Note: the PDK is modified. The flow below ran on ASAP7 with modified .lib files, in which the cells' delays, pin capacitances and power were randomly rescaled. The results are therefore not those of the original ASAP7. The other PDK files (.lef, .gds, wire RC) are unchanged.

[config.mk]
export PLATFORM = asap7
export DESIGN_NAME = ip_sequencer
export DESIGN_NICKNAME = d
export VERILOG_FILES = /design/src/rtl/ip_sequencer.sv
export SDC_FILE = /design/constraint.sdc
export NUM_CORES = 1
export LEC_CHECK = 0
export ABC_AREA = 1
export BC_NLDM_LIB_FILES = /design/modified/asap7sc7p5t_AO_RVT_FF_nldm_211120.lib /design/modified/asap7sc7p5t_INVBUF_RVT_FF_nldm_220122.lib /design/modified/asap7sc7p5t_OA_RVT_FF_nldm_211120.lib /design/modified/asap7sc7p5t_SIMPLE_RVT_FF_nldm_211120.lib /design/modified/asap7sc7p5t_SEQ_RVT_FF_nldm_220123.lib
export BUFFER_PORTS_ARGS = -buffer_cell BUFx2_ASAP7_75t_R
export CAP_MARGIN = 20
export CORE_UTILIZATION = 50
export CORNER = BC
export DETAILED_ROUTE_END_ITERATION = 10
export GPL_TIMING_DRIVEN = 1
export PLACE_DENSITY = 0.84
export RECOVER_POWER = 25
export REMOVE_ABC_BUFFERS = 1
export SLEW_MARGIN = 10
export SYNTH_ARGS = -nofsm -noshare
export SYNTH_HDL_FRONTEND = slang
export SYNTH_SLANG_ARGS = --single-unit
export TNS_END_PERCENT = 100
[constraint.sdc]
# times in ps, capacitances in fF
create_clock -name CLK -period 240 [get_ports CLK]
set_input_delay 24 -clock CLK [delete_from_list [all_inputs] [get_ports CLK]]
set_output_delay 24 -clock CLK [all_outputs]
set_load 10 [all_outputs]
[src/rtl/ip_sequencer.sv]
// Fetch sequencer for an external increment/load IP register. It issues one fetch per
// instruction, then one update cycle (advance or redirect) that uses an internal return stack.
module ip_sequencer #(
    parameter int AW          = 16,
    parameter int STACK_DEPTH = 4,
    parameter int MAX_WAIT    = 15
) (
    input  logic          CLK,
    input  logic          RST,
    input  logic          start,
    input  logic          halt,
    input  logic [AW-1:0] ip_q,
    output logic          ip_ena,
    output logic          ip_sel,
    output logic [AW-1:0] ip_d,
    output logic          fetch_req,
    output logic [AW-1:0] fetch_addr,
    input  logic          fetch_ack,
    input  logic          br_valid,
    input  logic [1:0]    br_type,
    input  logic [AW-1:0] br_target,
    output logic          br_ready,
    output logic          busy,
    output logic          stk_ovf,
    output logic          stk_unf,
    output logic          err_timeout
);

    localparam int SPW = $clog2(STACK_DEPTH);
    localparam int WW  = $clog2(MAX_WAIT + 1);
    localparam logic [SPW:0]  SP_FULL   = (SPW+1)'(STACK_DEPTH);
    localparam logic [WW-1:0] WAIT_LAST = WW'(MAX_WAIT - 1);

    typedef enum logic [2:0] {IDLE, FETCH, ADVANCE, REDIRECT, ERROR} state_t;

    state_t        state, state_nxt;
    logic [SPW:0]  sp;
    logic [SPW:0]  sp_m1;
    logic [AW-1:0] stack [STACK_DEPTH];
    logic [WW-1:0] wait_cnt;
    logic [1:0]    br_type_q;
    logic [AW-1:0] br_target_q;
    logic [AW-1:0] ip_inc;
    logic          acc_br, timeout, stk_full, stk_empty, is_call, is_ret;

    assign sp_m1     = sp - 1'b1;
    assign ip_inc    = ip_q + 1'b1;
    assign stk_full  = (sp == SP_FULL);
    assign stk_empty = (sp == '0);
    assign is_call   = (br_type_q == 2'b01);
    assign is_ret    = (br_type_q == 2'b10);
    assign acc_br    = (state == FETCH) && fetch_ack && br_valid;
    // The ack may still arrive in the MAX_WAIT-th waiting cycle; only a miss there times out.
    assign timeout   = (state == FETCH) && !fetch_ack && (wait_cnt == WAIT_LAST);

    always_ff @(posedge CLK) begin
        if (RST) begin
            state       <= IDLE;
            sp          <= '0;
            wait_cnt    <= '0;
            br_type_q   <= '0;
            br_target_q <= '0;
            stk_ovf     <= 1'b0;
            stk_unf     <= 1'b0;
            err_timeout <= 1'b0;
        end else begin
            state <= state_nxt;
            if (state == FETCH)
                wait_cnt <= fetch_ack ? '0 : wait_cnt + 1'b1;
            if (timeout)
                err_timeout <= 1'b1;
            if (acc_br) begin
                br_type_q   <= br_type;
                br_target_q <= br_target;
            end
            if (state == REDIRECT) begin
                if (is_call) begin
                    if (stk_full) stk_ovf <= 1'b1;
                    else          sp      <= sp + 1'b1;
                end else if (is_ret) begin
                    if (stk_empty) stk_unf <= 1'b1;
                    else           sp      <= sp_m1;
                end
            end
        end
    end

    // Stack contents need no reset; sp alone defines what is valid.
    always_ff @(posedge CLK) begin
        if (!RST && state == REDIRECT && is_call && !stk_full)
            stack[sp[SPW-1:0]] <= ip_inc;
    end

    always_comb begin
        state_nxt = state;
        case (state)
            IDLE:     if (start && !halt) state_nxt = FETCH;
            FETCH: begin
                if (fetch_ack)    state_nxt = br_valid ? REDIRECT : ADVANCE;
                else if (timeout) state_nxt = ERROR;
            end
            ADVANCE,
            REDIRECT: state_nxt = halt ? IDLE : FETCH;
            ERROR:    state_nxt = ERROR;
            default:  state_nxt = IDLE;
        endcase
    end

    always_comb begin
        ip_ena     = 1'b0;
        ip_sel     = 1'b0;
        ip_d       = '0;
        fetch_req  = 1'b0;
        fetch_addr = '0;
        br_ready   = 1'b0;
        busy       = 1'b0;
        case (state)
            FETCH: begin
                busy       = 1'b1;
                fetch_req  = 1'b1;
                fetch_addr = ip_q;
                br_ready   = fetch_ack && br_valid;
            end
            ADVANCE: begin
                busy   = 1'b1;
                ip_ena = 1'b1;
            end
            REDIRECT: begin
                busy   = 1'b1;
                ip_ena = 1'b1;
                if (is_ret) begin
                    // An empty-stack return degrades to a plain increment.
                    if (!stk_empty) begin
                        ip_sel = 1'b1;
                        ip_d   = stack[sp_m1[SPW-1:0]];
                    end
                end else begin
                    ip_sel = 1'b1;
                    ip_d   = br_target_q;
                end
            end
            default: ;
        endcase
    end

endmodule

[asap7_excerpts/config.mk]
# Some lines of asap7/config.mk
# A value set with ?= is a default, which the design's own settings replace.
export DONT_USE_CELLS          = *x1p*_ASAP7* *xp*_ASAP7*
export DONT_USE_CELLS          += SDF* ICG*
export IO_PLACER_H             ?= M4
export IO_PLACER_V             ?= M5
export MIN_ROUTING_LAYER       ?= M2
export MIN_CLK_ROUTING_LAYER   ?= M4
export MAX_ROUTING_LAYER       ?= M7
[asap7_excerpts/tech.lef]
# Some lines of asap7/lef/asap7_tech_1x_201209.lef
LAYER M1
  TYPE ROUTING ;
  DIRECTION VERTICAL ;
  PITCH 0.036 ;
  WIDTH 0.018 ;
END M1
LAYER M2
  TYPE ROUTING ;
  DIRECTION HORIZONTAL ;
  WIDTH 0.018 ;
  PITCH 0.045 0.036 ;
END M2
LAYER M3
  TYPE ROUTING ;
  DIRECTION VERTICAL ;
  PITCH 0.036 ;
  WIDTH 0.018 ;
END M3
LAYER M4
  TYPE ROUTING ;
  DIRECTION HORIZONTAL ;
  PITCH 0.048 ;
  WIDTH 0.024 ;
END M4
LAYER M5
  TYPE ROUTING ;
  DIRECTION VERTICAL ;
  PITCH 0.048 ;
  WIDTH 0.024 ;
END M5
LAYER M6
  TYPE ROUTING ;
  DIRECTION HORIZONTAL ;
  PITCH 0.064 ;
  WIDTH 0.032 ;
END M6
LAYER M7
  TYPE ROUTING ;
  DIRECTION VERTICAL ;
  PITCH 0.064 ;
  WIDTH 0.032 ;
  TYPE ROUTING ;
  DIRECTION VERTICAL ;
END M7
# Some lines of asap7/lef/asap7sc7p5t_28_R_1x_220121a.lef
SITE asap7sc7p5t
  CLASS CORE ;
  SIZE 0.054 BY 0.270 ;
END asap7sc7p5t
[asap7_excerpts/setRC.tcl]
# Some lines of asap7/setRC.tcl
# kohm/um and fF/um, for estimates until the routed wires are extracted.
set_layer_rc -layer M2 -resistance 4.62311E-02 -capacitance 1.84542E-01
set_layer_rc -layer M3 -resistance 3.63251E-02 -capacitance 1.53955E-01
set_layer_rc -layer M4 -resistance 2.03083E-02 -capacitance 1.89434E-01
set_layer_rc -layer M5 -resistance 1.93005E-02 -capacitance 1.71593E-01
set_layer_rc -layer M6 -resistance 1.18619E-02 -capacitance 1.76146E-01
set_layer_rc -layer M7 -resistance 1.25311E-02 -capacitance 1.47030E-01
set_wire_rc -signal -resistance 3.23151E-02 -capacitance 1.73323E-01
set_wire_rc -clock -resistance 5.13971E-02 -capacitance 1.44549E-01
[asap7_excerpts/modified/cells.lib]
/* modified .lib: these are not the original PDK's values */
/* Excerpt of the modified library that the flow read. It holds, for a selection of cell families,
   the type with the most instances after synthesis of run 1. It also covers part of the worst setup
   path after layout of run 1. Some of that path's arcs have their delay table, with only the index
   points near the path's slews and loads. Where several tables fit an arc's edges, the slowest sets
   its delay; tables that set no delay on this path are left out. The other tables are samples, cut
   to their first index points. Units and nominal conditions, the same in each file, are given once.
   Other cells, attributes and tables are omitted. */
/* /design/modified/asap7sc7p5t_AO_RVT_FF_nldm_211120.lib (modified) */
library (asap7sc7p5t_AO_RVT_FF_nldm_211120) {
  delay_model : table_lookup;
  capacitive_load_unit (1,ff);
  leakage_power_unit : "1pW";
  time_unit : "1ps";
  voltage_unit : "1V";
  input_threshold_pct_fall : 50;
  input_threshold_pct_rise : 50;
  nom_voltage : 0.77;
  output_threshold_pct_fall : 50;
  output_threshold_pct_rise : 50;
  slew_lower_threshold_pct_fall : 10;
  slew_lower_threshold_pct_rise : 10;
  slew_upper_threshold_pct_fall : 90;
  slew_upper_threshold_pct_rise : 90;
  lu_table_template (delay_template_7x7_x1) {
    variable_1 : input_net_transition;
    variable_2 : total_output_net_capacitance;
  }
  cell (AO22x2_ASAP7_75t_R) {
    area : 0.1458;
    pin (Y) {
      direction : output;
      function : "(A1 * A2) + (B1 * B2)";
      timing () {
        related_pin : "B1";
        timing_sense : positive_unate;
        timing_type : combinational;
        when : "(!A1 * A2 * B2)";
        cell_fall (delay_template_7x7_x1) {
          index_1 ("5, 10, 20");
          index_2 ("1.44, 2.88, 5.76");
          values ( \
            "15.8253, 17.9458, 21.4391", \
            "17.0145, 19.1345, 22.6377", \
            "19.6979, 21.804, 25.3061" \
          );
        }
      }
    }
    pin (A1) {
      direction : input;
      capacitance : 0.738788;
    }
    pin (A2) {
      direction : input;
      capacitance : 0.802951;
    }
    pin (B1) {
      direction : input;
      capacitance : 0.786101;
    }
    pin (B2) {
      direction : input;
      capacitance : 0.836908;
    }
  }
  cell (AOI21x1_ASAP7_75t_R) {
    area : 0.11664;
    leakage_power () {
      value : 90.4877;
    }
    pin (Y) {
      direction : output;
      function : "(!A1 * !B) + (!A2 * !B)";
    }
    pin (A1) {
      direction : input;
      capacitance : 1.59933;
    }
    pin (A2) {
      direction : input;
      capacitance : 1.4058;
    }
    pin (B) {
      direction : input;
      capacitance : 1.60169;
    }
  }
}
/* /design/modified/asap7sc7p5t_INVBUF_RVT_FF_nldm_220122.lib (modified) */
library (asap7sc7p5t_INVBUF_RVT_FF_nldm_211120) {
  lu_table_template (delay_template_7x7_x1) {
    variable_1 : input_net_transition;
    variable_2 : total_output_net_capacitance;
  }
  cell (BUFx2_ASAP7_75t_R) {
    area : 0.0729;
    leakage_power () {
      value : 68.7131;
    }
    pin (Y) {
      direction : output;
      function : "A";
    }
    pin (A) {
      direction : input;
      capacitance : 0.698221;
    }
  }
  cell (BUFx3_ASAP7_75t_R) {
    area : 0.08748;
    pin (Y) {
      direction : output;
      function : "A";
      timing () {
        related_pin : "A";
        timing_sense : positive_unate;
        timing_type : combinational;
        cell_rise (delay_template_7x7_x1) {
          index_1 ("20, 40");
          index_2 ("2.88, 5.76, 11.52");
          values ( \
            "22.0437, 25.6969, 32.3297", \
            "26.6219, 30.3162, 37.0653" \
          );
        }
      }
    }
    pin (A) {
      direction : input;
      capacitance : 0.839151;
    }
  }
  cell (INVx1_ASAP7_75t_R) {
    area : 0.04374;
    leakage_power () {
      value : 25.7668;
    }
    pin (Y) {
      direction : output;
      function : "!A";
      timing () {
        related_pin : "A";
        timing_sense : negative_unate;
        timing_type : combinational;
        cell_rise (delay_template_7x7_x1) {
          index_1 ("5, 10, 20");
          index_2 ("0.72, 1.44");
          values ( \
            "5.66287, 7.81609", \
            "7.27438, 9.64965", \
            "9.55497, 12.7101" \
          );
        }
      }
    }
    pin (A) {
      direction : input;
      capacitance : 0.717902;
    }
  }
}
/* /design/modified/asap7sc7p5t_OA_RVT_FF_nldm_211120.lib (modified) */
library (asap7sc7p5t_OA_RVT_FF_nldm_211120) {
  lu_table_template (delay_template_7x7_x1) {
    variable_1 : input_net_transition;
    variable_2 : total_output_net_capacitance;
  }
  power_lut_template (power_template_7x7_x1) {
    variable_1 : input_transition_time;
    variable_2 : total_output_net_capacitance;
  }
  cell (OAI21x1_ASAP7_75t_R) {
    area : 0.11664;
    leakage_power () {
      value : 69.5967;
    }
    pin (Y) {
      direction : output;
      function : "(!A1 * !A2) + (!B)";
      timing () {
        related_pin : "A2";
        timing_sense : negative_unate;
        timing_type : combinational;
        cell_rise (delay_template_7x7_x1) {
          index_1 ("5, 10");
          index_2 ("0.72, 1.44, 2.88");
          values ( \
            "7.69871, 9.5954, 13.326", \
            "8.88491, 10.8085, 14.5557" \
          );
        }
      }
      internal_power () {
        related_pin : "B";
        when : "(!A1 * A2)";
        rise_power (power_template_7x7_x1) {
          index_1 ("5, 10, 20");
          index_2 ("0.72, 1.44, 2.88");
          values ( \
            "0.726296, 0.74034, 0.759872", \
            "0.709471, 0.717945, 0.735851", \
            "0.709672, 0.716103, 0.722804" \
          );
        }
      }
    }
    pin (A1) {
      direction : input;
      capacitance : 1.32595;
    }
    pin (A2) {
      direction : input;
      capacitance : 1.15444;
    }
    pin (B) {
      direction : input;
      capacitance : 1.47541;
    }
  }
}
/* /design/modified/asap7sc7p5t_SIMPLE_RVT_FF_nldm_211120.lib (modified) */
library (asap7sc7p5t_SIMPLE_RVT_FF_nldm_250407) {
  lu_table_template (delay_template_7x7) {
    variable_1 : input_net_transition;
    variable_2 : total_output_net_capacitance;
  }
  power_lut_template (power_template_7x7) {
    variable_1 : input_transition_time;
    variable_2 : total_output_net_capacitance;
  }
  cell (AND3x1_ASAP7_75t_R) {
    area : 0.08748;
    cell_leakage_power : 52.2307;
    leakage_power () {
      value : 52.2307;
    }
    pin (Y) {
      direction : output;
      function : "(A * B * C)";
      timing () {
        related_pin : "A";
        timing_sense : positive_unate;
        timing_type : combinational;
        cell_rise (delay_template_7x7) {
          index_1 ("5, 10, 20");
          index_2 ("0.72, 1.44, 2.88");
          values ( \
            "18.1189, 21.0637, 26.092", \
            "19.5634, 22.4917, 27.5123", \
            "22.4267, 25.3704, 30.4068" \
          );
        }
      }
    }
    pin (A) {
      direction : input;
      capacitance : 0.895051;
    }
    pin (B) {
      direction : input;
      capacitance : 0.839052;
    }
    pin (C) {
      direction : input;
      capacitance : 0.884221;
    }
  }
  cell (NAND2x1_ASAP7_75t_R) {
    area : 0.08748;
    cell_leakage_power : 45.2741;
    leakage_power () {
      value : 45.2741;
    }
    pin (Y) {
      direction : output;
      function : "(!A) + (!B)";
      timing () {
        related_pin : "A";
        timing_sense : negative_unate;
        timing_type : combinational;
        cell_rise (delay_template_7x7) {
          index_1 ("5, 10");
          index_2 ("0.72, 1.44");
          values ( \
            "6.82435, 8.58634", \
            "8.2667, 10.0392" \
          );
        }
      }
      internal_power () {
        related_pin : "B";
        rise_power (power_template_7x7) {
          index_1 ("5, 10, 20");
          index_2 ("0.72, 1.44, 2.88");
          values ( \
            "0.378128, 0.413417, 0.445704", \
            "0.344875, 0.375492, 0.411102", \
            "0.333119, 0.351435, 0.376007" \
          );
        }
      }
    }
    pin (A) {
      direction : input;
      capacitance : 0.971082;
    }
    pin (B) {
      direction : input;
      capacitance : 0.972495;
    }
  }
  cell (NOR2x1_ASAP7_75t_R) {
    area : 0.08748;
    cell_leakage_power : 28.4412;
    leakage_power () {
      value : 28.4412;
    }
    pin (Y) {
      direction : output;
      function : "(!A * !B)";
    }
    pin (A) {
      direction : input;
      capacitance : 1.08944;
    }
    pin (B) {
      direction : input;
      capacitance : 1.10419;
    }
  }
  cell (NOR2x2_ASAP7_75t_R) {
    area : 0.1458;
    pin (Y) {
      direction : output;
      function : "(!A * !B)";
      timing () {
        related_pin : "B";
        timing_sense : negative_unate;
        timing_type : combinational;
        cell_fall (delay_template_7x7) {
          index_1 ("5, 10, 20");
          index_2 ("2.88, 5.76");
          values ( \
            "10.7141, 15.5577", \
            "12.7696, 17.6694", \
            "16.0587, 21.8881" \
          );
        }
      }
    }
    pin (A) {
      direction : input;
      capacitance : 2.10831;
    }
    pin (B) {
      direction : input;
      capacitance : 2.22658;
    }
  }
  cell (OR4x1_ASAP7_75t_R) {
    area : 0.10206;
    cell_leakage_power : 51.9005;
    leakage_power () {
      value : 51.9005;
    }
    pin (Y) {
      direction : output;
      function : "(A) + (B) + (C) + (D)";
      timing () {
        related_pin : "A";
        timing_sense : positive_unate;
        timing_type : combinational;
        cell_rise (delay_template_7x7) {
          index_1 ("5, 10");
          index_2 ("0.72, 1.44, 2.88");
          values ( \
            "9.86772, 11.9051, 15.7262", \
            "11.2776, 13.3175, 17.1497" \
          );
        }
      }
    }
    pin (A) {
      direction : input;
      capacitance : 0.814593;
    }
    pin (B) {
      direction : input;
      capacitance : 0.76092;
    }
    pin (C) {
      direction : input;
      capacitance : 0.759294;
    }
    pin (D) {
      direction : input;
      capacitance : 0.781749;
    }
  }
  cell (XOR2x2_ASAP7_75t_R) {
    area : 0.16038;
    cell_leakage_power : 129.33;
    leakage_power () {
      value : 129.33;
    }
    pin (Y) {
      direction : output;
      function : "(A * !B) + (!A * B)";
      timing () {
        related_pin : "A";
        timing_sense : non_unate;
        timing_type : combinational;
        cell_rise (delay_template_7x7) {
          index_1 ("5, 10, 20");
          index_2 ("1.44, 2.88");
          values ( \
            "22.7668, 25.3148", \
            "24.2129, 26.765", \
            "26.7281, 29.2823" \
          );
        }
      }
    }
    pin (A) {
      direction : input;
      capacitance : 1.00578;
    }
    pin (B) {
      direction : input;
      capacitance : 1.09256;
    }
  }
}
/* /design/modified/asap7sc7p5t_SEQ_RVT_FF_nldm_220123.lib (modified) */
library (asap7sc7p5t_SEQ_RVT_FF_nldm_220123) {
  lu_table_template (delay_template_7x7) {
    variable_1 : input_net_transition;
    variable_2 : total_output_net_capacitance;
  }
  power_lut_template (passive_power_template_7x1) {
    variable_1 : input_transition_time;
  }
  cell (DFFHQNx1_ASAP7_75t_R) {
    area : 0.2916;
    leakage_power () {
      value : 173.303;
    }
    pin (QN) {
      direction : output;
      function : "IQN";
      timing () {
        related_pin : "CLK";
        timing_sense : non_unate;
        timing_type : rising_edge;
        cell_rise (delay_template_7x7) {
          index_1 ("10, 20, 40");
          index_2 ("1.44, 2.88, 5.76, 11.52");
          values ( \
            "33.985, 38.7835, 46.8242, 60.879", \
            "36.278, 41.0702, 49.0941, 63.1363", \
            "39.5445, 44.335, 52.358, 66.4" \
          );
        }
      }
    }
    pin (CLK) {
      direction : input;
      capacitance : 0.584651;
      internal_power () {
        when : "(!D * !QN)";
        fall_power (passive_power_template_7x1) {
          index_1 ("5, 10");
          values ( \
            "0.832129, 0.825412" \
          );
        }
      }
    }
    pin (D) {
      direction : input;
      capacitance : 0.695912;
    }
    ff (IQN,IQNN) {
      clocked_on : "CLK";
      next_state : "!D";
    }
  }
}
Results with the modified .lib:
# Use of the excerpt's cells after synthesis of run 1
[synth_cells_by_type]
columns = ["lib_cell", "count", "total_area_um2"]
rows = [
  ["NAND2x1", 153, 13.384],
  ["INVx1", 118, 5.161],
  ["DFFHQNx1", 95, 27.702],
  ["OAI21x1", 67, 7.815],
  ["AOI21x1", 41, 4.782],
  ["NOR2x1", 23, 2.012],
  ["BUFx2", 18, 1.312],
  ["AND3x1", 13, 1.137],
  ["XOR2x2", 11, 1.764],
  ["BUFx3", 4, 0.350],
  ["OR4x1", 3, 0.306],
  ["NOR2x2", 1, 0.146],
  ["other types (14)", 117, 13.836],
  ["all cells", 664, 79.709],
]

# Worst setup path after layout of run 1, arc by arc
# Extracted parasitics: loads include the wires, and delays are computed at the effective capacitance, not at the whole load.
[layout_launch]
path_type = "register to output"
launch_clock_arrival_ps = 64.8
[layout_arcs]
columns = ["lib_cell", "pins", "edge_in_out", "input_wire_delay_ps", "in_slew_ps", "fanout", "output_load_fF", "cell_delay_ps"]
rows = [
  ["DFFHQNx1", "CLK to QN", "rise to rise", 0.0, 28.3, 3, 3.94, 45.3],
  ["BUFx3", "A to Y", "rise to rise", 0.2, 28.8, 2, 3.72, 25.0],
  ["NOR2x2", "B to Y", "rise to fall", 0.4, 14.4, 3, 5.43, 18.5],
  ["BUFx6f", "A to Y", "fall to fall", 0.7, 26.1, 8, 8.72, 25.9],
  ["AO22x2", "B1 to Y", "fall to fall", 0.9, 15.2, 1, 1.40, 18.3],
  ["OAI21x1", "A2 to Y", "fall to rise", 0.1, 7.3, 1, 2.27, 12.2],
  ["AOI21x1", "A2 to Y", "rise to fall", 0.4, 19.8, 1, 2.03, 9.4],
  ["BUFx6f", "A to Y", "fall to fall", 0.3, 12.8, 1, 10.27, 22.1],
]
[layout_capture]
t_arrival_ps = 245.6
t_required_ps = 216.0
setup_slack_ps = -29.6

Results with the modified .lib:
==> results of run 1 <==
==> kinds of logic (layout without fill, tap and decap cells) <==
kind of cell / Yosys count / in the layout
compound gates: 184 / 184
xor+xnor: 14 / 14
buf+inv: 156 / 330
flops: 95 / 95
simple gates: 215 / 215
==> cell usage in the layout (no fill, tap or decap), drive strengths merged <==
master,count
AO32,2
OA21,18
AND2,1
OAI21,67
AND3,13
OA211,1
BUF,198
AOI22,1
XOR2,11
NOR2,24
NAND2,157
AOI21,41
AO21,22
XNOR2,3
CKINVDC,1
AO22,32
OR2,2
OR4,3
NAND3,15
INV,131
DFFHQN,95
==> through the flow <==
step           worst slack, ps  TNS (ps)
6_report                 -29.6      -765
5_1_grt                  -34.7     -1096
4_1_cts                  -25.4      -409
3_5_place_dp              14.9         0
3_3_place_gp              21.4         0
2_1_floorplan             -107     -6470
==> registers in the layout, indices dropped and copies added, names as in the netlist <==
name / cells
br_target_q: 16
br_type_q: 2
err_timeout: 1
sp: 3
stack: 64
state: 3
stk_ovf: 1
stk_unf: 1
wait_cnt: 4
==> layout make-up <==
type / instances / area share (%)
multi-input combinational: 413 / 43.9
inverter: 126 / 5.77
clock buffer: 11 / 1.15
sequential: 95 / 27.3
tap: 92 / 2.64
timing repair buffer: 187 / 18.4
clock inverter: 5 / 0.704
timing repair inverter: 1 / 0.0718
==> layer usage <==
metal  track usage (%)  vias up
M2                21.0     3442
M1                   -     2430
M6                   0        0
M4                2.38       89
M3                23.3      474
M5                3.22        2
M7                   0        -
==> how the worst max path moves through the flow <==
stage | startpoint | endpoint | cells past startpoint | slack, ps
final | sp[1]$_SDFFE_PP0P_ | ip_d[9] | 7 | -30
after global routing | sp[1]$_SDFFE_PP0P_ | ip_d[9] | 7 | -35
after CTS | sp[0]$_SDFFE_PP0P_ | ip_d[14] | 7 | -25
after detailed placement | sp[1]$_SDFFE_PP0P_ | stack[2][15]$_DFFE_PP_ | 8 | 15
after global placement | sp[0]$_SDFFE_PP0P_ | stack[2][15]$_DFFE_PP_ | 8 | 21
after floorplan | state[1]$_SDFFE_PP0P_ | stack[2][14]$_DFFE_PP_ | 9 | -107
==> worst max-delay path, delay by kind of cell (launching register included) <==
family	cells	cell delay [ps]
buffers and inverters	3	73
flip-flops	1	45
AO/OA/AOI/OAI	3	40
AND/OR/NAND/NOR	1	19
==> repair_timing <==
action | in CTS | in global routing
pin swaps | 21 | 16
endpoints found under the setup margin | 35 | 75
hold buffers | 59 | 0
endpoints found under the hold margin | 74 | 0
resized for setup | 140 | 43
setup buffers | 10 | 9
cloned | 5 | 7
==> power groups by stage <==
stage	Combinational [mW]	Sequential (mW)	Clock, mW
finish	0.456	0.725	0.403
global route	0.466	0.726	0.415
CTS	0.431	0.725	0.398
detailed placement	0.349	0.751	0
global placement	0.345	0.750	0
floorplan	0.262	0.754	0
==> metrics.yaml, run 1 <==
status:
  status: "complete, but fails checks"
  violations: "setup timing"
cts:
  path_clk_slew_ps: 30
  htreeDepth: 3
  cts_buffer_depth: 2
  cts-root-buf: "BUFx4"
  clkSinkCount: 95
  cts_tree: "done"
  numCtsBuffers: 9
  clkLatencyLatePin_ps: 66
floorplanning:
  die_y_um: 14.6
  io_pins: 80
  core_area_um2: 156
  die_area_um2: 214
  rows: 46
  initial_core_util_pct: 51.0
  die_x_um: 14.6
routing:
  drc: 0
  first_pass_iters: 4
  wl_m3_um: 1060
  wirelength_um: 1960
  vias: 6437
  dr_wl_m4_um: 204
  ant_nets: 0
  wl_per_cell_um: 2.11
  drtIter0Drc: 75
  m2_length_um: 627
  routed_via_density: 6.92
worst_setup_path:
  worst_setup_path_end_kind: "primary output"
  worst_path_most_repeated_cell: "BUFx6f"
  rr_startpoint: "state[0]$_SDFFE_PP0P_"
  slowest_stage: "DFFHQNx1"
  rrSetupSlack_ps: -23
  worstPathRequired_ps: 216
  crit_path_max_incr_delay_ps: 45
  path_class: "reg -> out"
  crit_chain: "BUFx3 > NOR2x2 > BUFx6f > AO22x2 > OAI21x1 > AOI21x1 > BUFx6f"
  worst_r2r_path_depth: 9
  cp.arrival_ps: 246
  rr_endpoint: "br_target_q[3]$_SDFFE_PP0P_"
  cp-start-kind: "register"
  critPathMaxFanout: 8
run:
  drv_cap: 0
grt:
  grt_first_pass_wirelength_um: 2860
  grt_max_degree: 30
  grt_pass1_vias: 6011
  grt_util_all_layers_pct: 10.4
  grt_remaining_overflow: 0
sta:
  timing.hold.ws_ps: 3.59
  hold_viol: 0
  clock_skew_ps: 4.76
  period_share_pct: 112
  slew_viol_final: 0
  max_freq_mhz: 3710
  rsz0062_at_grt: "yes"
  finalSetupViolCount: 47
  slew_headroom_pct: 72.3
  layout_min_cycle_time_ps: 270
  tightestPinTransition_ps: 88.7
  worst_slack_ps: -29.6
logic_synthesis:
  synthAdderAreaFrac_pct: 0
  synth_seq_area_share_pct: 34.8
  synth_compound_area_share_pct: 26.4
  synth_top_cells_by_count: "153 x NAND2x1, 118 x INVx1, 95 x DFFHQNx1, 67 x OAI21x1, 41 x AOI21x1"
  avgSynthCellArea_um2: 0.120
  yosysTopAreaCell: "DFFHQNx1"
  synth_most_common_cell: "NAND2x1"
  synth_xor_area_share_pct: 2.82
  yosys.cell_types.count: 26
  yosysWarnings: 1
  synth_ff_type: "DFFHQNx1"
  synth_async_sr_flop_share_pct: 0
  synthCells: 664
  yosys.area.top_type_share_pct: 34.8
  synth_comb_area_leader: "compound AO/OA/AOI/OAI gates"
  synth.area.top_cells: "DFFHQNx1 35%, NAND2x1 17%, OAI21x1 9.8%"
  ys_ff_latch: 95
  synthesis.area_um2: 79.7
  synthSimpleGateAreaFrac_pct: 25.4
cells_and_area:
  fill_cells: 661
  finalNetCount: 873
  final_cells: 930
  n_antenna_cell: 0
  postLayoutCoreUtil_pct: 65.0
  syn_to_final_growth_pct: 27.4
  regArea_um2: 27.7
  multi_input_area_um2: 44.6
  drive_above_1_share_pct: 33.5
  final_cell_area_um2: 102
place:
  placed_area_um2: 87.5
  numPortBuffers: 79
  dp.cells: 825
  hpwl_um: 1210
  gp_congestion: 0.587
power:
  p_seq_share_pct: 45.8
  clkPwrFrac_pct: 25.4
  p_sw_mw: 0.508
  power_mw: 1.58
  p_leak_nw: 61.5
  intPower_mw: 1.08
  peakVddDrop_mv: 4.66
  powerDensity_nw_per_um2: 15600
  netSwitchingFraction_pct: 32.1
  combPwrFrac_pct: 28.8
hold_path:
  whs_path_depth: 3
  holdPathEnd: "sp[2]$_SDFFE_PP0P_"
  worstHoldPathType: "in -> reg"
  worstHoldStart: "RST"
No activity file was read; power rests on OpenSTA's default activity.
==> run 2: changes to the inputs <==
==> constraint.sdc (replaced) <==
# times in ps, capacitances in fF
create_clock -name CLK -period 240 [get_ports CLK]
set_input_delay 48 -clock CLK [delete_from_list [all_inputs] [get_ports CLK]]
set_output_delay 48 -clock CLK [all_outputs]
set_load 10 [all_outputs]
Results with the modified .lib:
==> metrics.yaml, run 2 (synthesized netlist as in run 1, its figures left out) <==
status:
  status: "complete, but fails checks"  # unchanged
  violations: "setup timing"  # unchanged
sta:
  tns_ps: -2138  # was -765 ps
  rsz0062_at_grt: "yes"  # unchanged
  clock_skew_ps: 4.13  # was 4.76 ps
  max_freq_mhz: 3390  # was 3710 MHz
  slew_headroom_pct: 66.8  # was 72.3%
  timing.hold.ws_ps: 5.54  # was 3.59 ps
  worst_slack_ps: -55.1  # was -29.6 ps
  period_share_pct: 123  # was 112%
  tightestPinTransition_ps: 106  # was 88.7 ps
  hold_viol: 0  # unchanged
  layout_min_cycle_time_ps: 295  # was 270 ps
  finalSetupViolCount: 111  # was 47
  slew_viol_final: 0  # unchanged
power:
  netSwitchingFraction_pct: 31.1  # was 32.1%
  p_leak_nw: 62.8  # was 61.5 nW
  clkPwrFrac_pct: 25.1  # was 25.4%
  powerDensity_nw_per_um2: 15500  # was 15,600 nW/um^2
  intPower_mw: 1.08  # about the same
  combPwrFrac_pct: 28.6  # was 28.8%
  peakVddDrop_mv: 4.55  # was 4.66 mV
  p_sw_mw: 0.487  # was 0.508 mW
  power_mw: 1.56  # was 1.58 mW
  p_seq_share_pct: 46.3  # was 45.8%
worst_setup_path:
  worst_setup_path_end_kind: "primary output"  # unchanged
  cp-start-kind: "register"  # unchanged
  slowest_stage: "DFFHQNx1"  # unchanged
  crit_path_max_incr_delay_ps: 42  # was 45 ps
  cp.arrival_ps: 247  # was 246 ps
  critPathMaxFanout: 12  # was 8
  cp_num_buf_inv: 4  # was 3
  worst_path_most_repeated_cell: "BUFx6f"  # unchanged
  crit_chain: "BUFx3 > NAND2x1 > INVx2 > BUFx6f > AO22x1 > OAI21x1 > AOI21x1 > BUFx6f"  # was BUFx3 > NOR2x2 > BUFx6f > AO22x2 > OAI21x1 > AOI21x1 > BUFx6f
  worstPathRequired_ps: 192  # was 216 ps
  path_delay_family: "buffers and inverters"  # unchanged
  path_class: "reg -> out"  # unchanged
floorplanning:
  rows: 46  # unchanged
  core_area_um2: 156  # unchanged
  initial_core_util_pct: 51.0  # unchanged
  die_y_um: 14.6  # unchanged
  io_pins: 80  # unchanged
  die_area_um2: 214  # unchanged
  die_x_um: 14.6  # unchanged
run:
  drv_cap: 0  # unchanged
grt:
  grt_first_pass_wirelength_um: 2670  # was 2860 um
  grt_remaining_overflow: 0  # unchanged
  grt_pass1_vias: 5557  # was 6,011
  grt_use_m3_pct: 21.2  # was 23.3%
  grt_util_all_layers_pct: 9.71  # was 10.4%
  grt_max_degree: 35  # was 30
  grt_util_m2_pct: 21.0  # about the same
  grt_busiest_layer: "M3"  # unchanged
  m4_usage_pct: 2.20  # was 2.38%
place:
  hpwl_um: 1230  # was 1210 um
  dp.cells: 838  # was 825
  numPortBuffers: 79  # unchanged
  placed_area_um2: 89.0  # was 87.5 um^2
  gp_congestion: 0.575  # was 0.587
  pre_cts_ws_ps: -2.08  # was 14.9 ps
routing:
  vias: 6205  # was 6,437
  routed_via_density: 6.84  # was 6.92
  wirelength_um: 1880  # was 1960 um
  drc: 0  # unchanged
  ant_nets: 0  # unchanged
  drtIter0Drc: 56  # was 75
  first_pass_iters: 4  # unchanged
  wl_per_cell_um: 2.07  # was 2.11 um
cells_and_area:
  syn_to_final_growth_pct: 26.7  # was 27.4%
  final_cell_area_um2: 101  # was 102 um^2
  drive_above_1_share_pct: 32.5  # was 33.5%
  largest_reg_flops: 64  # unchanged
  layout_commonest_cell: "NAND2x1"  # unchanged
  layout_common_cells: "135 x NAND2x1, 116 x INVx1, 93 x DFFHQNx1, 68 x BUFx2, 67 x OAI21x1"  # was 151 x NAND2x1, 112 x INVx1, 107 x BUFx2, 93 x DFFHQNx1, 67 x OAI21x1
  n_antenna_cell: 0  # unchanged
  final_cells: 907  # was 930
  postLayoutCoreUtil_pct: 64.6  # was 65.0%
  finalNetCount: 850  # was 873
cts:
  cts_tree: "done"  # unchanged
  clkLatencyLatePin_ps: 65  # was 66 ps
  numCtsBuffers: 9  # unchanged
  cts_buffer_depth: 2  # unchanged
  cts-root-buf: "BUFx4"  # unchanged
  htreeDepth: 3  # unchanged
  path_clk_slew_ps: 29  # was 30 ps
  clkSinkCount: 95  # unchanged
hold_path:
  worstHoldPathType: "in -> reg"  # unchanged
==> run 2: power by group through the flow <==
| stage | registers [mW] | clock network [mW] | logic (mW) |
|---|---|---|---|
| 6_report | 0.724 | 0.392 | 0.447 |
| 5_1_grt | 0.725 | 0.407 | 0.458 |
| 4_1_cts | 0.723 | 0.389 | 0.413 |
| 3_5_place_dp | 0.751 | 0 | 0.350 |
| 3_3_place_gp | 0.750 | 0 | 0.347 |
| 2_1_floorplan | 0.754 | 0 | 0.262 |
==> run 2: area by class of cell <==
cell class                 instances  area, um^2
fill                             637        55.3
multi-input combinational        413        45.5
sequential                        95        27.7
timing repair buffer             165        17.6
inverter                         126        5.80
tap                               92        2.68
clock buffer                      12        1.30
clock inverter                     4       0.350
==> run 2: final timing paths <==
kind                         startpoint                            to  slack [ps]  cells past startpoint
setup reg to reg  state[0]$_SDFFE_PP0P_  br_target_q[11]$_SDFFE_PP0P_         -16                      9
hold reg to reg   stack[1][5]$_DFFE_PP_         stack[1][5]$_DFFE_PP_          41                      3
hold / removal                  ip_q[0]         stack[3][0]$_DFFE_PP_           6                      2
setup / recovery     sp[1]$_SDFFE_PP0P_                       ip_d[0]         -55                      8
==> run 2: repair_timing <==
item,in CTS,in global routing
hold endpoints to repair,16,2
pin swaps,3,23
cloned,2,6
setup buffers,10,18
gates resized for setup,121,58
setup endpoints to repair,37,78
hold buffers,16,2
==> run 2: per-layer routing <==
| metal | wire (um) | vias up | share of wire (%) |
|---|---|---|---|
| M1 | - | 2383 | - |
| M2 | 627 | 3367 | 33 |
| M3 | 1010 | 379 | 54 |
| M4 | 170 | 76 | 9.1 |
| M5 | 67 | 0 | 3.6 |
| M6 | 0 | 0 | 0 |
| M7 | 0 | - | 0 |
==> run 3: changes to the inputs <==
--- a/config.mk
+++ b/config.mk
@@ -9,6 +9,7 @@
 export BC_NLDM_LIB_FILES = /design/modified/asap7sc7p5t_AO_RVT_FF_nldm_211120.lib /design/modified/asap7sc7p5t_INVBUF_RVT_FF_nldm_220122.lib /design/modified/asap7sc7p5t_OA_RVT_FF_nldm_211120.lib /design/modified/asap7sc7p5t_SIMPLE_RVT_FF_nldm_211120.lib /design/modified/asap7sc7p5t_SEQ_RVT_FF_nldm_220123.lib
 export BUFFER_PORTS_ARGS = -buffer_cell BUFx2_ASAP7_75t_R
 export CAP_MARGIN = 20
+export CORE_ASPECT_RATIO = 1.1
 export CORE_UTILIZATION = 50
 export CORNER = BC
 export DETAILED_ROUTE_END_ITERATION = 10
Results with the modified .lib:
==> metrics.yaml, run 3 (synthesized netlist as in run 1, its figures left out) <==
cells_and_area:
  final_cell_area_um2: 99.3  # was 101 um^2
  multi_input_area_um2: 44.2  # was 45.5 um^2
  regArea_um2: 27.7  # about the same
  n_antenna_cell: 0  # unchanged
  syn_to_final_growth_pct: 24.5  # was 26.7%
  layout_commonest_cell: "NAND2x1"  # unchanged
  largest_reg_flops: 64  # unchanged
  fill_cells: 664  # was 637
  drive_above_1_share_pct: 29.4  # was 32.5%
  finalNetCount: 842  # was 850
  layout_common_cells: "151 x NAND2x1, 114 x INVx1, 94 x DFFHQNx1, 67 x OAI21x1, 61 x BUFx2"  # was 135 x NAND2x1, 116 x INVx1, 93 x DFFHQNx1, 68 x BUFx2, 67 x OAI21x1
  final_cells: 903  # was 907
place:
  dp.cells: 843  # was 838
  pre_cts_ws_ps: 2.55  # was -2.08 ps
  hpwl_um: 1280  # was 1230 um
  placed_area_um2: 89.2  # was 89.0 um^2
  numPortBuffers: 79  # unchanged
  gp_congestion: 0.568  # was 0.575
grt:
  grt_remaining_overflow: 0  # unchanged
  grt_util_all_layers_pct: 10.6  # was 9.71%
  grt_max_degree: 35  # unchanged
  grt_pass1_vias: 5790  # was 5,557
  grt_first_pass_wirelength_um: 2850  # was 2670 um
hold_path:
  worstHoldPathType: "in -> reg"  # unchanged
cts:
  clkLatencyLatePin_ps: 66  # was 65 ps
  path_clk_slew_ps: 31  # was 29 ps
  cts_tree: "done"  # unchanged
  cts_buffer_depth: 2  # unchanged
  cts-root-buf: "BUFx4"  # unchanged
  clkSinkCount: 95  # unchanged
  htreeDepth: 3  # unchanged
  numCtsBuffers: 9  # unchanged
worst_setup_path:
  crit_path_max_incr_delay_ps: 42  # about the same
  path_class: "reg -> out"  # unchanged
  cp-start-kind: "register"  # unchanged
  critPathMaxFanout: 7  # was 12
  cp_num_buf_inv: 4  # unchanged
  slowest_stage: "DFFHQNx1"  # unchanged
  crit_chain: "BUFx3 > NAND2x1 > INVx2 > BUFx6f > AO22x1 > OAI21x1 > AOI21x1 > BUFx6f"  # unchanged
  worstPathRequired_ps: 192  # about the same
  worst_path_most_repeated_cell: "BUFx6f"  # unchanged
  worst_setup_path_end_kind: "primary output"  # unchanged
  cp.arrival_ps: 247  # about the same
  path_delay_family: "buffers and inverters"  # unchanged
  rrSetupSlack_ps: -2  # was -16 ps
routing:
  first_pass_iters: 4  # unchanged
  vias: 6199  # was 6,205
  wl_per_cell_um: 2.14  # was 2.07 um
  drtIter0Drc: 127  # was 56
  drc: 0  # unchanged
  routed_via_density: 6.86  # was 6.84
  ant_nets: 0  # unchanged
  wirelength_um: 1930  # was 1880 um
run:
  drv_cap: 0  # unchanged
sta:
  tightestPinTransition_ps: 113  # was 106 ps
  slew_headroom_pct: 64.7  # was 66.8%
  clock_skew_ps: 3.84  # was 4.13 ps
  timing.hold.ws_ps: 9.64  # was 5.54 ps
  hold_viol: 0  # unchanged
  finalSetupViolCount: 39  # was 111
  period_share_pct: 123  # about the same
  max_freq_mhz: 3390  # about the same
  rsz0062_at_grt: "yes"  # unchanged
  layout_min_cycle_time_ps: 295  # about the same
  worst_slack_ps: -55.2  # was -55.1 ps
  slew_viol_final: 0  # unchanged
power:
  p_leak_nw: 59.4  # was 62.8 nW
  powerDensity_nw_per_um2: 16200  # was 15,500 nW/um^2
  power_mw: 1.61  # was 1.56 mW
  peakVddDrop_mv: 6.22  # was 4.55 mV
floorplanning:
  initial_core_util_pct: 51.3  # was 51.0%
  core_area_um2: 155  # was 156 um^2
  rows: 48  # was 46
  die_x_um: 14.0  # was 14.6 um
  die_area_um2: 214  # about the same
  io_pins: 80  # unchanged
  die_y_um: 15.2  # was 14.6 um
status:
  violations: "setup timing"  # unchanged
  status: "complete, but fails checks"  # unchanged
## run 3: area by class of cell
cell class,instances,share of cell area [%]
Multi-Input combinational cell,413,44.6
Sequential cell,95,27.9
Clock inverter,7,1.38
Tap cell,96,2.82
Inverter,126,5.83
Timing Repair Buffer,157,16.6
Clock buffer,9,0.925
## run 3: worst min-delay path, stage by stage
cell and delay [ps]:
BUFx2 14, NAND2x1 9, AOI22x1 10, AOI21x1 6
## run 3: power breakdown
part	internal [mW]	switching [mW]	leakage (nW)
registers	0.709	0.0151	18.1
logic	0.221	0.253	40.3
clock network	0.148	0.266	1.05
## run 3: repair_timing
item                       4_1_cts  5_1_grt
resized for setup              123       15
setup buffers                   10       15
hold buffers                    18        0
hold endpoints to repair        18        0
setup endpoints to repair       35       59
cloned                           2        0
pin swaps                        5        9
## run 3: metrics by stage
step / TNS [ps] / utilization (%)
4_1_cts: -1220 / 62.7
3_5_place_dp: 0 / 57.4
3_3_place_gp: 0 / 57.4
6_report: -1434 / 63.9
2_1_floorplan: -6882 / -
5_1_grt: -1714 / 63.9
## run 3: worst paths after layout
path / end / cells past startpoint / start
worst max-delay path: ip_d[8] / 8 / sp[1]$_SDFFE_PP0P_
worst min-delay path: state[0]$_SDFFE_PP0P_ / 4 / start
worst max register to register: stack[0][11]$_DFFE_PP_ / 9 / sp[1]$_SDFFE_PP0P_
worst min register to register: stack[2][9]$_DFFE_PP_ / 3 / stack[2][9]$_DFFE_PP_
## run 3: routing by layer
layer / vias to the layer above / routed length (um) / track usage (%)
M3: 437 / 1050 / 24.3
M4: 109 / 196 / 2.17
M6: 0 / 0 / 0
M5: 0 / 87 / 2.81
M2: 3282 / 593 / 21.4
M1: 2371 / - / -
M7: - / 0 / 0
